[config.mk]
export PLATFORM = ihp-sg13g2
export DESIGN_NAME = dmem_arb
export DESIGN_NICKNAME = d
export VERILOG_FILES = /design/src/rtl/dmem_arb_pkg.sv /design/src/rtl/dmem_arb_rr_pick2.sv /design/src/rtl/dmem_arb.sv
export SDC_FILE = /design/constraint.sdc
export NUM_CORES = 1
export LEC_CHECK = 0
export BUFFER_PORTS_ARGS = -buffer_cell sg13g2_buf_2
export CAP_MARGIN = 20
export CORE_MARGIN = 20
export CORE_UTILIZATION = 50
export CTS_CLUSTER_DIAMETER = 40
export DETAILED_ROUTE_END_ITERATION = 8
export GPL_TIMING_DRIVEN = 1
export PLACE_DENSITY = 0.86
export SYNTH_ARGS = -nofsm -noshare
export SYNTH_HDL_FRONTEND = slang
export SYNTH_SLANG_ARGS = --single-unit
[constraint.sdc]
create_clock -name clk -period 2.8 [get_ports clk]
set_clock_uncertainty 0.05 [all_clocks]
set_input_delay 0.28 -clock clk [delete_from_list [all_inputs] [get_ports clk]]
set_output_delay 0.28 -clock clk [all_outputs]
set_load 0.01 [all_outputs]
[src/rtl/dmem_arb_pkg.sv]
// Shared sizes and arbiter state encoding for the two-port data-memory arbiter.
package dmem_arb_pkg;

  localparam int NUM_PORTS = 2;
  localparam int ADDR_W    = 8;
  localparam int DATA_W    = 32;
  localparam int CNT_W     = 4;

  typedef enum logic {
    ST_IDLE   = 1'b0,
    ST_LOCKED = 1'b1
  } arb_state_e;

  function automatic logic [NUM_PORTS-1:0] port_onehot(input logic idx);
    return idx ? 2'b10 : 2'b01;
  endfunction

endpackage

[src/rtl/dmem_arb_rr_pick2.sv]
// Two-way combinational picker: a forced owner wins outright, otherwise a lone
// request is granted and a tie goes to the round-robin pointer.
module rr_pick2
  import dmem_arb_pkg::*;
(
  input  logic [NUM_PORTS-1:0] req_i,
  input  logic                 ptr_i,
  input  logic                 force_en_i,
  input  logic                 force_id_i,
  output logic [NUM_PORTS-1:0] gnt_o
);

  always_comb begin
    gnt_o = '0;
    if (force_en_i) begin
      gnt_o = port_onehot(force_id_i) & req_i;
    end else if (&req_i) begin
      gnt_o = port_onehot(ptr_i);
    end else begin
      gnt_o = req_i;
    end
  end

endmodule

[src/rtl/dmem_arb.sv]
// Data-memory arbiter between the core (port 0) and DMA/debug (port 1) with
// round-robin fairness, bounded burst locking and a registered read-return path.
module dmem_arb
  import dmem_arb_pkg::*;
#(
  parameter int MAX_LOCK = 8
) (
  input  logic                          clk,
  input  logic                          rst,
  input  logic [NUM_PORTS-1:0]          req,
  input  logic [NUM_PORTS-1:0]          we,
  input  logic [NUM_PORTS-1:0]          lock,
  input  logic [NUM_PORTS*ADDR_W-1:0]   addr,
  input  logic [NUM_PORTS*DATA_W-1:0]   wdata,
  output logic [NUM_PORTS-1:0]          gnt,
  output logic [NUM_PORTS-1:0]          rvalid,
  output logic [NUM_PORTS*DATA_W-1:0]   rdata,
  output logic [ADDR_W-1:0]             mem_addr,
  output logic [DATA_W-1:0]             mem_wrt_data,
  output logic                          mem_wrt,
  input  logic [DATA_W-1:0]             mem_rd_data
);

  localparam logic [CNT_W-1:0] CNT_MAX = CNT_W'(MAX_LOCK);

  arb_state_e                  state_q, state_d;
  logic                        owner_q, owner_d;
  logic [CNT_W-1:0]            lock_cnt_q, lock_cnt_d;
  logic                        rr_ptr_q, rr_ptr_d;
  logic [NUM_PORTS-1:0]        rvalid_q, rvalid_d;
  logic [NUM_PORTS*DATA_W-1:0] rdata_q, rdata_d;

  logic owner_hold;
  logic lock_expire;
  logic force_id;
  logic any_gnt;
  logic gnt_idx;

  // Owner keeps the bus while it holds req+lock, unless its budget is spent
  // and the other port is waiting; then the other port is forced in once.
  assign owner_hold  = (state_q == ST_LOCKED) && req[owner_q] && lock[owner_q];
  assign lock_expire = owner_hold && (lock_cnt_q == CNT_MAX) && req[~owner_q];
  assign force_id    = lock_expire ? ~owner_q : owner_q;

  rr_pick2 u_pick (
    .req_i      (req),
    .ptr_i      (rr_ptr_q),
    .force_en_i (owner_hold),
    .force_id_i (force_id),
    .gnt_o      (gnt)
  );

  assign any_gnt = |gnt;
  assign gnt_idx = gnt[1];

  always_comb begin
    mem_addr     = '0;
    mem_wrt_data = '0;
    mem_wrt      = 1'b0;
    if (any_gnt) begin
      if (gnt_idx) begin
        mem_addr     = addr[2*ADDR_W-1:ADDR_W];
        mem_wrt_data = wdata[2*DATA_W-1:DATA_W];
        mem_wrt      = we[1];
      end else begin
        mem_addr     = addr[ADDR_W-1:0];
        mem_wrt_data = wdata[DATA_W-1:0];
        mem_wrt      = we[0];
      end
    end
  end

  always_comb begin
    state_d    = ST_IDLE;
    owner_d    = owner_q;
    lock_cnt_d = '0;
    rr_ptr_d   = rr_ptr_q;
    rvalid_d   = '0;
    rdata_d    = rdata_q;

    if (any_gnt) begin
      rr_ptr_d = ~gnt_idx;
    end

    if (owner_hold && !lock_expire) begin
      state_d    = ST_LOCKED;
      lock_cnt_d = (lock_cnt_q == CNT_MAX) ? lock_cnt_q : lock_cnt_q + 4'd1;
    end else if (!lock_expire && any_gnt && lock[gnt_idx]) begin
      state_d    = ST_LOCKED;
      owner_d    = gnt_idx;
      lock_cnt_d = 4'd1;
    end

    if (any_gnt && !we[gnt_idx]) begin
      rvalid_d = gnt;
      if (gnt_idx) begin
        rdata_d[2*DATA_W-1:DATA_W] = mem_rd_data;
      end else begin
        rdata_d[DATA_W-1:0] = mem_rd_data;
      end
    end
  end

  always_ff @(posedge clk or negedge rst) begin
    if (!rst) begin
      state_q    <= ST_IDLE;
      owner_q    <= 1'b0;
      lock_cnt_q <= '0;
      rr_ptr_q   <= 1'b0;
      rvalid_q   <= '0;
      rdata_q    <= '0;
    end else begin
      state_q    <= state_d;
      owner_q    <= owner_d;
      lock_cnt_q <= lock_cnt_d;
      rr_ptr_q   <= rr_ptr_d;
      rvalid_q   <= rvalid_d;
      rdata_q    <= rdata_d;
    end
  end

  assign rvalid = rvalid_q;
  assign rdata  = rdata_q;

endmodule

==> impl_summary.txt, run 1 <==
----------------------------------------------------
[Cells and area]
  Footprint of the flip-flops and latches ... about 0.0036 mm2
  Net count of the finished layout ... 740
  Fraction of final layout cells sized beyond drive strength 1 ... 0.4048
  Final cell count without fillers ... 625
  Count of antenna diodes in the layout ... 0
  Syn-to-layout area delta ... 35.54%
  Fillers ... just under 600
  Combined area of the multi-input logic cells ... 0.002792 mm2

[Clock tree]
  Post-cts sizing count ... 0
  Number of levels in the clock H-tree ... 4
  CTS hold repair buffers ... 0
  Clock-pin slew on the worst setup and hold paths ... 0.03 ns
  Worst-skew pair later-pin latency ... roughly 0.32 ns
  Clock tree from TritonCTS ... done
  Clock net sink count ... 73
  Number of setup buffers added after CTS ... 0
  Number of buffers on the longest clock path ... 2
  Number of buffers inserted during clock tree synthesis ... 17
  Clock root buffer master ... buf_4

[Global route]
  Total congestion overflow after global routing ... 0
  Metal3 usage ... 0.1419
  Initial antenna violation count ... 0
  Maximum number of pins on one net before global-route repair ... 17
  Global-route wire length before repair ... 27,850 um
  Metal4 Usage GRT ... 0
  Global routing usage on Metal2 ... 0.2899
  Most crowded layer after global routing ... Metal2
  Vias in the first global route ... roughly 3,700
  Aggregate global-route resource usage ... 0.1034

[Critical path]
  Largest fanout on the critical path ... 8
  Critical Path Source Type ... flop
  Type of the setup path with the least slack ... reg -> out
  Slack of the worst reg-to-reg path ... 0.93 ns
  Worst path arrival time ... 1.96 ns
  Slowest cell on crit path ... nand4_1
  Cell class contributing the biggest share of worst-path delay ... buffers and inverters
  CP required ... 2.47 ns
  Worst setup path endpoint ... mem_wrt_data[4]
  Worst setup path startpoint ... owner_q
  Cell count of the worst reg-to-reg path ... 7
  Cell Chain, Critical Path ... nand4_1, nor3_2, a22oi_1, buf_1, and2_1, buf_1, buf_1, o21ai_1, buf_2
  Top cell by count, worst path ... buf_1
  WP buf/inv ... 4
  Number of cells on the critical path ... 9
  CP max stage delay ... 0.24 ns
  Sort of element at the end of the critical path ... output port
  Worst reg2reg endpoint ... rdata[11]
  Launch point of the worst reg-to-reg path ... owner_q

[Power and ir drop]
  Leakage power ... 325.0 nW
  Worst VDD drop ... between 5000 and 6000 uV
  Total power per unit cell area ... about 360 mW/mm2

[Timing]
  Worst slew margin relative to its limit ... 0.7938
  Setup repair after global routing missed its margin ... no
  Max-fanout violation count ... 1
  Max Freq ... 437.6 MHz
  Total Neg Setup Slack ... 0 ns
  Final Hold Slack ... 0.06978 ns
  Period utilisation layout ... 0.8162
  Post-layout min period ... 2.285 ns
  Number of pins with negative max-slew slack in the final report ... 0
  Setup violators final ... 0
  Worst Max-Slew Pin Slew ... slightly above 0.5 ns
  Hold Vio Cnt, Final ... 0

[Routing]
  Mean number of vias per cell ... 5.882
  Detailed router's first-iteration violation count ... 173
  Remaining antenna violation count after routing ... 0
  Average routed wire per standard cell ... 30.76 um
  DR pass1 iterations ... 4
  Remaining DRCs ... 0
  Vias after detailed routing ... 3,676
  Final wirelength ... 19,220 um

[Floorplanning]
  Initial cell density of the core ... 0.5178
  Boundary Pins ... 229
  Core Box Area ... 0.01317 mm2
  Die width ... approximately 160 um
  Number of tap instances ... 0
  Overall die area ... between 0.02 and 0.025 mm2
  FP Rows ... 30
  Die height ... between 150 and 200 um

[Place]
  Buffers on Ports ... around 230
  Sum of net half-perimeters after detailed placement ... ~16,000 um
  Number of placed instances, taps included ... 601
  Global placement routability congestion ... 0.6139

[Synthesis]
  Net count of the mapped netlist ... 474
  Main area contributors after synthesis ... dfrbpq_1 52%, mux2_1 17%, o21ai_1 6.3%, nand3_1 6.1%, nand2_1 5.1%
  Top flip-flop cell by instance count after synthesis ... dfrbpq_1
  Yosys top cell area share ... 0.5243
  Avg Inst Size Synth ... 19.27 um2
  Syn Std Cell Area ... between 0.006 and 0.007 mm2
  Flops & latches, synth ... 73
  Number of distinct library cells after synthesis ... 31
  Cell type with the largest total area after synthesis ... dfrbpq_1
  Synth Warn # ... 1
  Count of mapped cells out of synthesis ... around 350
  Sequential cell area fraction in the yosys report ... 0.5243

[Job]
  Number of maximum-capacitance violations ... 0

[Status]
  Result of the run ... finished, violations left
  Violations in the final reports ... max-fanout violations

[Worst hold path]
  Tightest Hold Check Type ... in -> reg

----------------------------------------------------
[where the power goes]
part | switching [mW] | internal [mW]
logic | 0.387 | 0.412
registers | 0.102 | 1.75
clock network | 0.277 | 0.437
total | 0.766 | 2.59
[kinds of logic after synthesis]
group / share of synthesized area
AOI/OAI and AO/OA: 0.08033
xor gates and xnor gates: 0.004256
buffers and inverters: 0.06624
DFF: 0.5243
muxes: 0.1703
and+or+nand+nor: 0.1546
[worst register-to-register path, delay by kind of cell (launching register included)]
family,cells,stage delay (ns)
AOI/OAI and AO/OA,2,0.56
buffers and inverters,2,0.39
DFF,1,0.22
muxes,1,0.20
and+or+nand+nor,2,0.33
[through the flow]
stage / area (um2) / worst slack [ns] / util / total power, mW
finish: 9244 / 0.5146 / 0.7018 / 3.361
global route: 9244 / 0.3374 / 0.7018 / 3.480
CTS: 9244 / 0.5058 / 0.7018 / 3.369
detailed placement: 8814 / 0.7283 / 0.6691 / 2.654
global placement: 8814 / 0.8235 / 0.6691 / 2.621
floorplan: 6820 / 1.291 / - / 2.238
[cells in the final DEF, fill, tap and decap left out, types with 2 or more instances in the layout]
| master | n |
|---|---|
| nor4_1 | 2 |
| a22oi_1 | 2 |
| a21o_1 | 2 |
| dfrbpq_1 | 73 |
| o21ai_1 | 47 |
| buf_8 | 16 |
| nand3_1 | 46 |
| mux2_1 | 64 |
| and2_1 | 3 |
| nor2b_1 | 2 |
| buf_1 | 40 |
| a21oi_1 | 5 |
| buf_2 | 234 |
| nor2_1 | 10 |
| nand2_1 | 48 |
| inv_1 | 13 |
| nand3b_1 | 2 |
| nand2b_1 | 4 |
[state kept, by name, summed over array words and instances (netlist names)]
| name | flops |
|---|---|
| rdata | 64 |
| rvalid | 2 |
| rr_ptr_q | 1 |
| lock_cnt_q | 4 |
| state_q | 1 |
| owner_q | 1 |
[cell type report]
| type | instances | area share |
|---|---|---|
| Sequential cell | 73 | 0.3868 |
| Multi-Input combinational cell | 248 | 0.3021 |
| Timing Repair Buffer | 274 | 0.2610 |
| Clock buffer | 17 | 0.04239 |
| Clock inverter | 7 | 0.004122 |
| Inverter | 6 | 0.003533 |
[worst min path at each step]
stage,startpoint,end,cells past startpoint
after floorplan,lock_cnt_q[3],lock_cnt_q[3],2
final,req[1],rr_ptr_q,2
after detailed placement,rdata[45],rdata[45],1
after global placement,rdata[7],rdata[7],1
after CTS,req[1],rr_ptr_q,2
after global routing,req[1],rr_ptr_q,2
[synth_stat cells, types with 2 or more instances]
cell / n
nand2_1: 48
buf_1: 12
o21ai_1: 47
buf_16: 3
mux2_1: 64
inv_1: 6
nand3b_1: 2
nand2b_1: 4
a21oi_1: 5
nand3_1: 46
buf_8: 3
buf_4: 8
a22oi_1: 2
nor4_1: 2
a21o_1: 2
nor2_1: 10
and2_1: 3
dfrbpq_1: 73
nor2b_1: 2
[metal layers]
layer	up-vias	routed length [um]	share of wire
Metal1	1840	-	-
Metal2	1752	11110	0.58
Metal3	84	7625	0.40
Metal4	0	488	0.025
Metal5	-	0	0
Note: power is estimated with default switching activity, not from simulation.
==> inputs of run 2 (changes only) <==
--- a/config.mk
+++ b/config.mk
@@ -8,11 +8,11 @@
 export BUFFER_PORTS_ARGS = -buffer_cell sg13g2_buf_2
 export CAP_MARGIN = 20
 export CORE_MARGIN = 20
-export CORE_UTILIZATION = 50
+export CORE_UTILIZATION = 47
 export CTS_CLUSTER_DIAMETER = 40
 export DETAILED_ROUTE_END_ITERATION = 8
 export GPL_TIMING_DRIVEN = 1
-export PLACE_DENSITY = 0.86
+export PLACE_DENSITY = 0.82
 export SYNTH_ARGS = -nofsm -noshare
 export SYNTH_HDL_FRONTEND = slang
 export SYNTH_SLANG_ARGS = --single-unit
==> constraint.sdc (replaced) <==
create_clock -name clk -period 2.4 [get_ports clk]
set_clock_uncertainty 0.05 [all_clocks]
set_input_delay 0.24 -clock clk [delete_from_list [all_inputs] [get_ports clk]]
set_output_delay 0.24 -clock clk [all_outputs]
set_load 0.01 [all_outputs]
==> run 2 against run 1 <==
The run still ends with max-fanout violations unresolved. Setup slack got worse by 0.33 ns. Hold slack worse by 0.045 ns. Sequential share of layout area decreased by 0.15 points. Utilization down 4.2 points.
==> impl_summary.txt, run 2 (same netlist as run 1, synthesis figures left out) <==
----------------------------------------------------
[Status]
  Result of the run ... finished, violations left
  Violations in the final reports ... max-fanout violations

[Routing]
  DR pass1 iterations ... 4
  Detailed router's first-iteration violation count ... between 200 and 250
  Average routed wire per standard cell ... ~30 um
  Final wirelength ... 18,950 um
  Remaining antenna violation count after routing ... 0
  Vias after detailed routing ... approximately 3,700
  Mean number of vias per cell ... 5.859
  Remaining DRCs ... 0

[Floorplanning]
  Die height ... 160.5 um
  Core Box Area ... 0.01406 mm2
  Number of tap instances ... 0
  FP Rows ... 31
  Overall die area ... between 0.02 and 0.03 mm2
  Boundary Pins ... 229
  Die width ... 160.5 um
  Initial cell density of the core ... 0.4850

[Place]
  Sum of net half-perimeters after detailed placement ... 15,910 um
  Global placement routability congestion ... 0.6438
  Post-placement cell area ... 0.008833 mm2
  Buffers on Ports ... between 200 and 250

[Cells and area]
  Number of flip-flops under the largest register name ... 64
  Most frequent standard cell in the layout excluding fill and tap cells ... buf_2
  Syn-to-layout area delta ... 36.07%
  Net count of the finished layout ... 746
  Fraction of final layout cells sized beyond drive strength 1 ... 0.3946
  Highest-count cells in the layout ignoring fill and taps ... 230 x buf_2, 73 x dfrbpq_1, 64 x mux2_1
  Final standard cell area without fillers ... 0.009281 mm2
  Count of antenna diodes in the layout ... 0

[Critical path]
  Cell Chain, Critical Path ... nor2b_1, nand2_1, a21oi_2, buf_1, and2_1, buf_1, buf_1, o21ai_1, buf_2
  Sort of element at the end of the critical path ... output port
  Critical Path Source Type ... flop
  CP required ... 2.11 ns
  CP max stage delay ... 0.22 ns
  Slowest cell on crit path ... dfrbpq_1
  Largest fanout on the critical path ... 8
  Worst path arrival time ... 1.92 ns
  Top cell by count, worst path ... buf_1
  Type of the setup path with the least slack ... reg -> out
  Cell count of the worst reg-to-reg path ... 7

[Timing]
  Max Freq ... 452.3 MHz
  Total Neg Setup Slack ... 0 ns
  Period utilisation layout ... 0.9212
  Post-layout min period ... approximately 2.2 ns
  Hold Vio Cnt, Final ... 0
  Setup repair after global routing missed its margin ... no
  Worst slew margin relative to its limit ... 0.8861
  Setup violators final ... 0
  Max-fanout violation count ... 1
  Number of pins with negative max-slew slack in the final report ... 0
  Worst Max-Slew Pin Slew ... 0.2855 ns

[Global route]
  Global-route wire length before repair ... 27,940 um
  Maximum number of pins on one net before global-route repair ... 17
  Initial antenna violation count ... 0
  Total congestion overflow after global routing ... 0
  Vias in the first global route ... 3,756
  Aggregate global-route resource usage ... 0.09727

[Clock tree]
  Number of buffers inserted during clock tree synthesis ... 17
  Clock tree from TritonCTS ... done
  Clock net sink count ... between 70 and 80
  Number of levels in the clock H-tree ... 4
  CTS hold repair buffers ... 0
  Clock root buffer master ... buf_4
  Number of buffers on the longest clock path ... 2
  Clock-pin slew on the worst setup and hold paths ... 0.03 ns
  Worst-skew pair later-pin latency ... 0.33 ns

[Power and ir drop]
  Power dissipated by switching net loads ... 874.1 uW
  Switching share of total power ... 0.2238
  Worst VDD drop ... 6371 uV
  Part of the power in combinational logic ... 0.239
  Leakage power ... 370.5 nW
  Share of total power in sequential cells ... 0.550
  Total power per unit cell area ... 420.8 mW/mm2
  Internal cell power ... 3.031 mW
  Clock share of power ... 0.211

[Job]
  Number of maximum-capacitance violations ... 0

[Worst hold path]
  Tightest Hold Check Type ... in -> reg
  Worst hold path cell count ... 2

----------------------------------------------------
[run 2: metrics by stage]
stage / power, mW / utilization / hold slack [ns] / instances / setup slack (ns)
finish: 3.905 / 0.6600 / 0.02485 / 631 / 0.1891
CTS: 3.928 / 0.6587 / 0.008003 / 629 / 0.1390
global placement: 3.060 / 0.6281 / 0.2580 / 605 / 0.5069
floorplan: 2.611 / - / 0.2444 / 354 / 0.9574
global route: 4.062 / 0.6600 / 0.005164 / 631 / 0.02700
detailed placement: 3.091 / 0.6281 / 0.2587 / 605 / 0.3724
[run 2: final timing paths]
| path | slack, ns | startpoint | end |
|---|---|---|---|
| worst max-delay path | 0.19 | lock_cnt_q[3] | mem_addr[2] |
| worst min-delay path | 0.02 | req[1] | rr_ptr_q |
| worst max register to register | 0.58 | lock_cnt_q[3] | rdata[32] |
| worst min register to register | 0.26 | rdata[21] | rdata[21] |
| max in group asynchronous | 1.47 | rst | rdata[15] |
| min in group asynchronous | 0.08 | rst | rdata[39] |
[run 2: what timing repair did]
item,CTS,global route
setup buffers,0,2
resized for setup,0,2
endpoints found under the setup margin,0,8
[run 2: layout make-up]
| type | instances | area [um2] |
|---|---|---|
| flip-flops and latches | 73 | 3576 |
| clock inverters | 7 | 38.10 |
| multi-input cells | 248 | 2792 |
| repair buffers | 280 | 2449 |
| fillers | 686 | 4781 |
| inverters | 6 | 32.66 |
| clock buffers | 17 | 391.9 |
[run 2: power by group through the flow]
stage / clock network (mW) / registers [mW] / logic [mW]
6_report: 0.824 / 2.15 / 0.933
3_3_place_gp: 0 / 2.15 / 0.908
2_1_floorplan: 0 / 2.20 / 0.409
5_1_grt: 0.884 / 2.17 / 1.00
3_5_place_dp: 0 / 2.17 / 0.926
4_1_cts: 0.840 / 2.15 / 0.936
[run 2: worst max-delay path, delay by kind of cell (launching register included)]
| kind | cells | cell delay (ns) |
|---|---|---|
| buffers and inverters | 4 | 0.64 |
| AND/OR/NAND/NOR | 3 | 0.45 |
| AO/OA/AOI/OAI | 2 | 0.28 |
| flip-flops | 1 | 0.22 |
[run 2: metal layers]
metal	vias up	global-route usage	wire length [um]
Metal1	1855	-	-
Metal2	1710	0.2547	10290
Metal3	132	0.1444	7959
Metal4	0	0.003516	696
Metal5	-	0	0
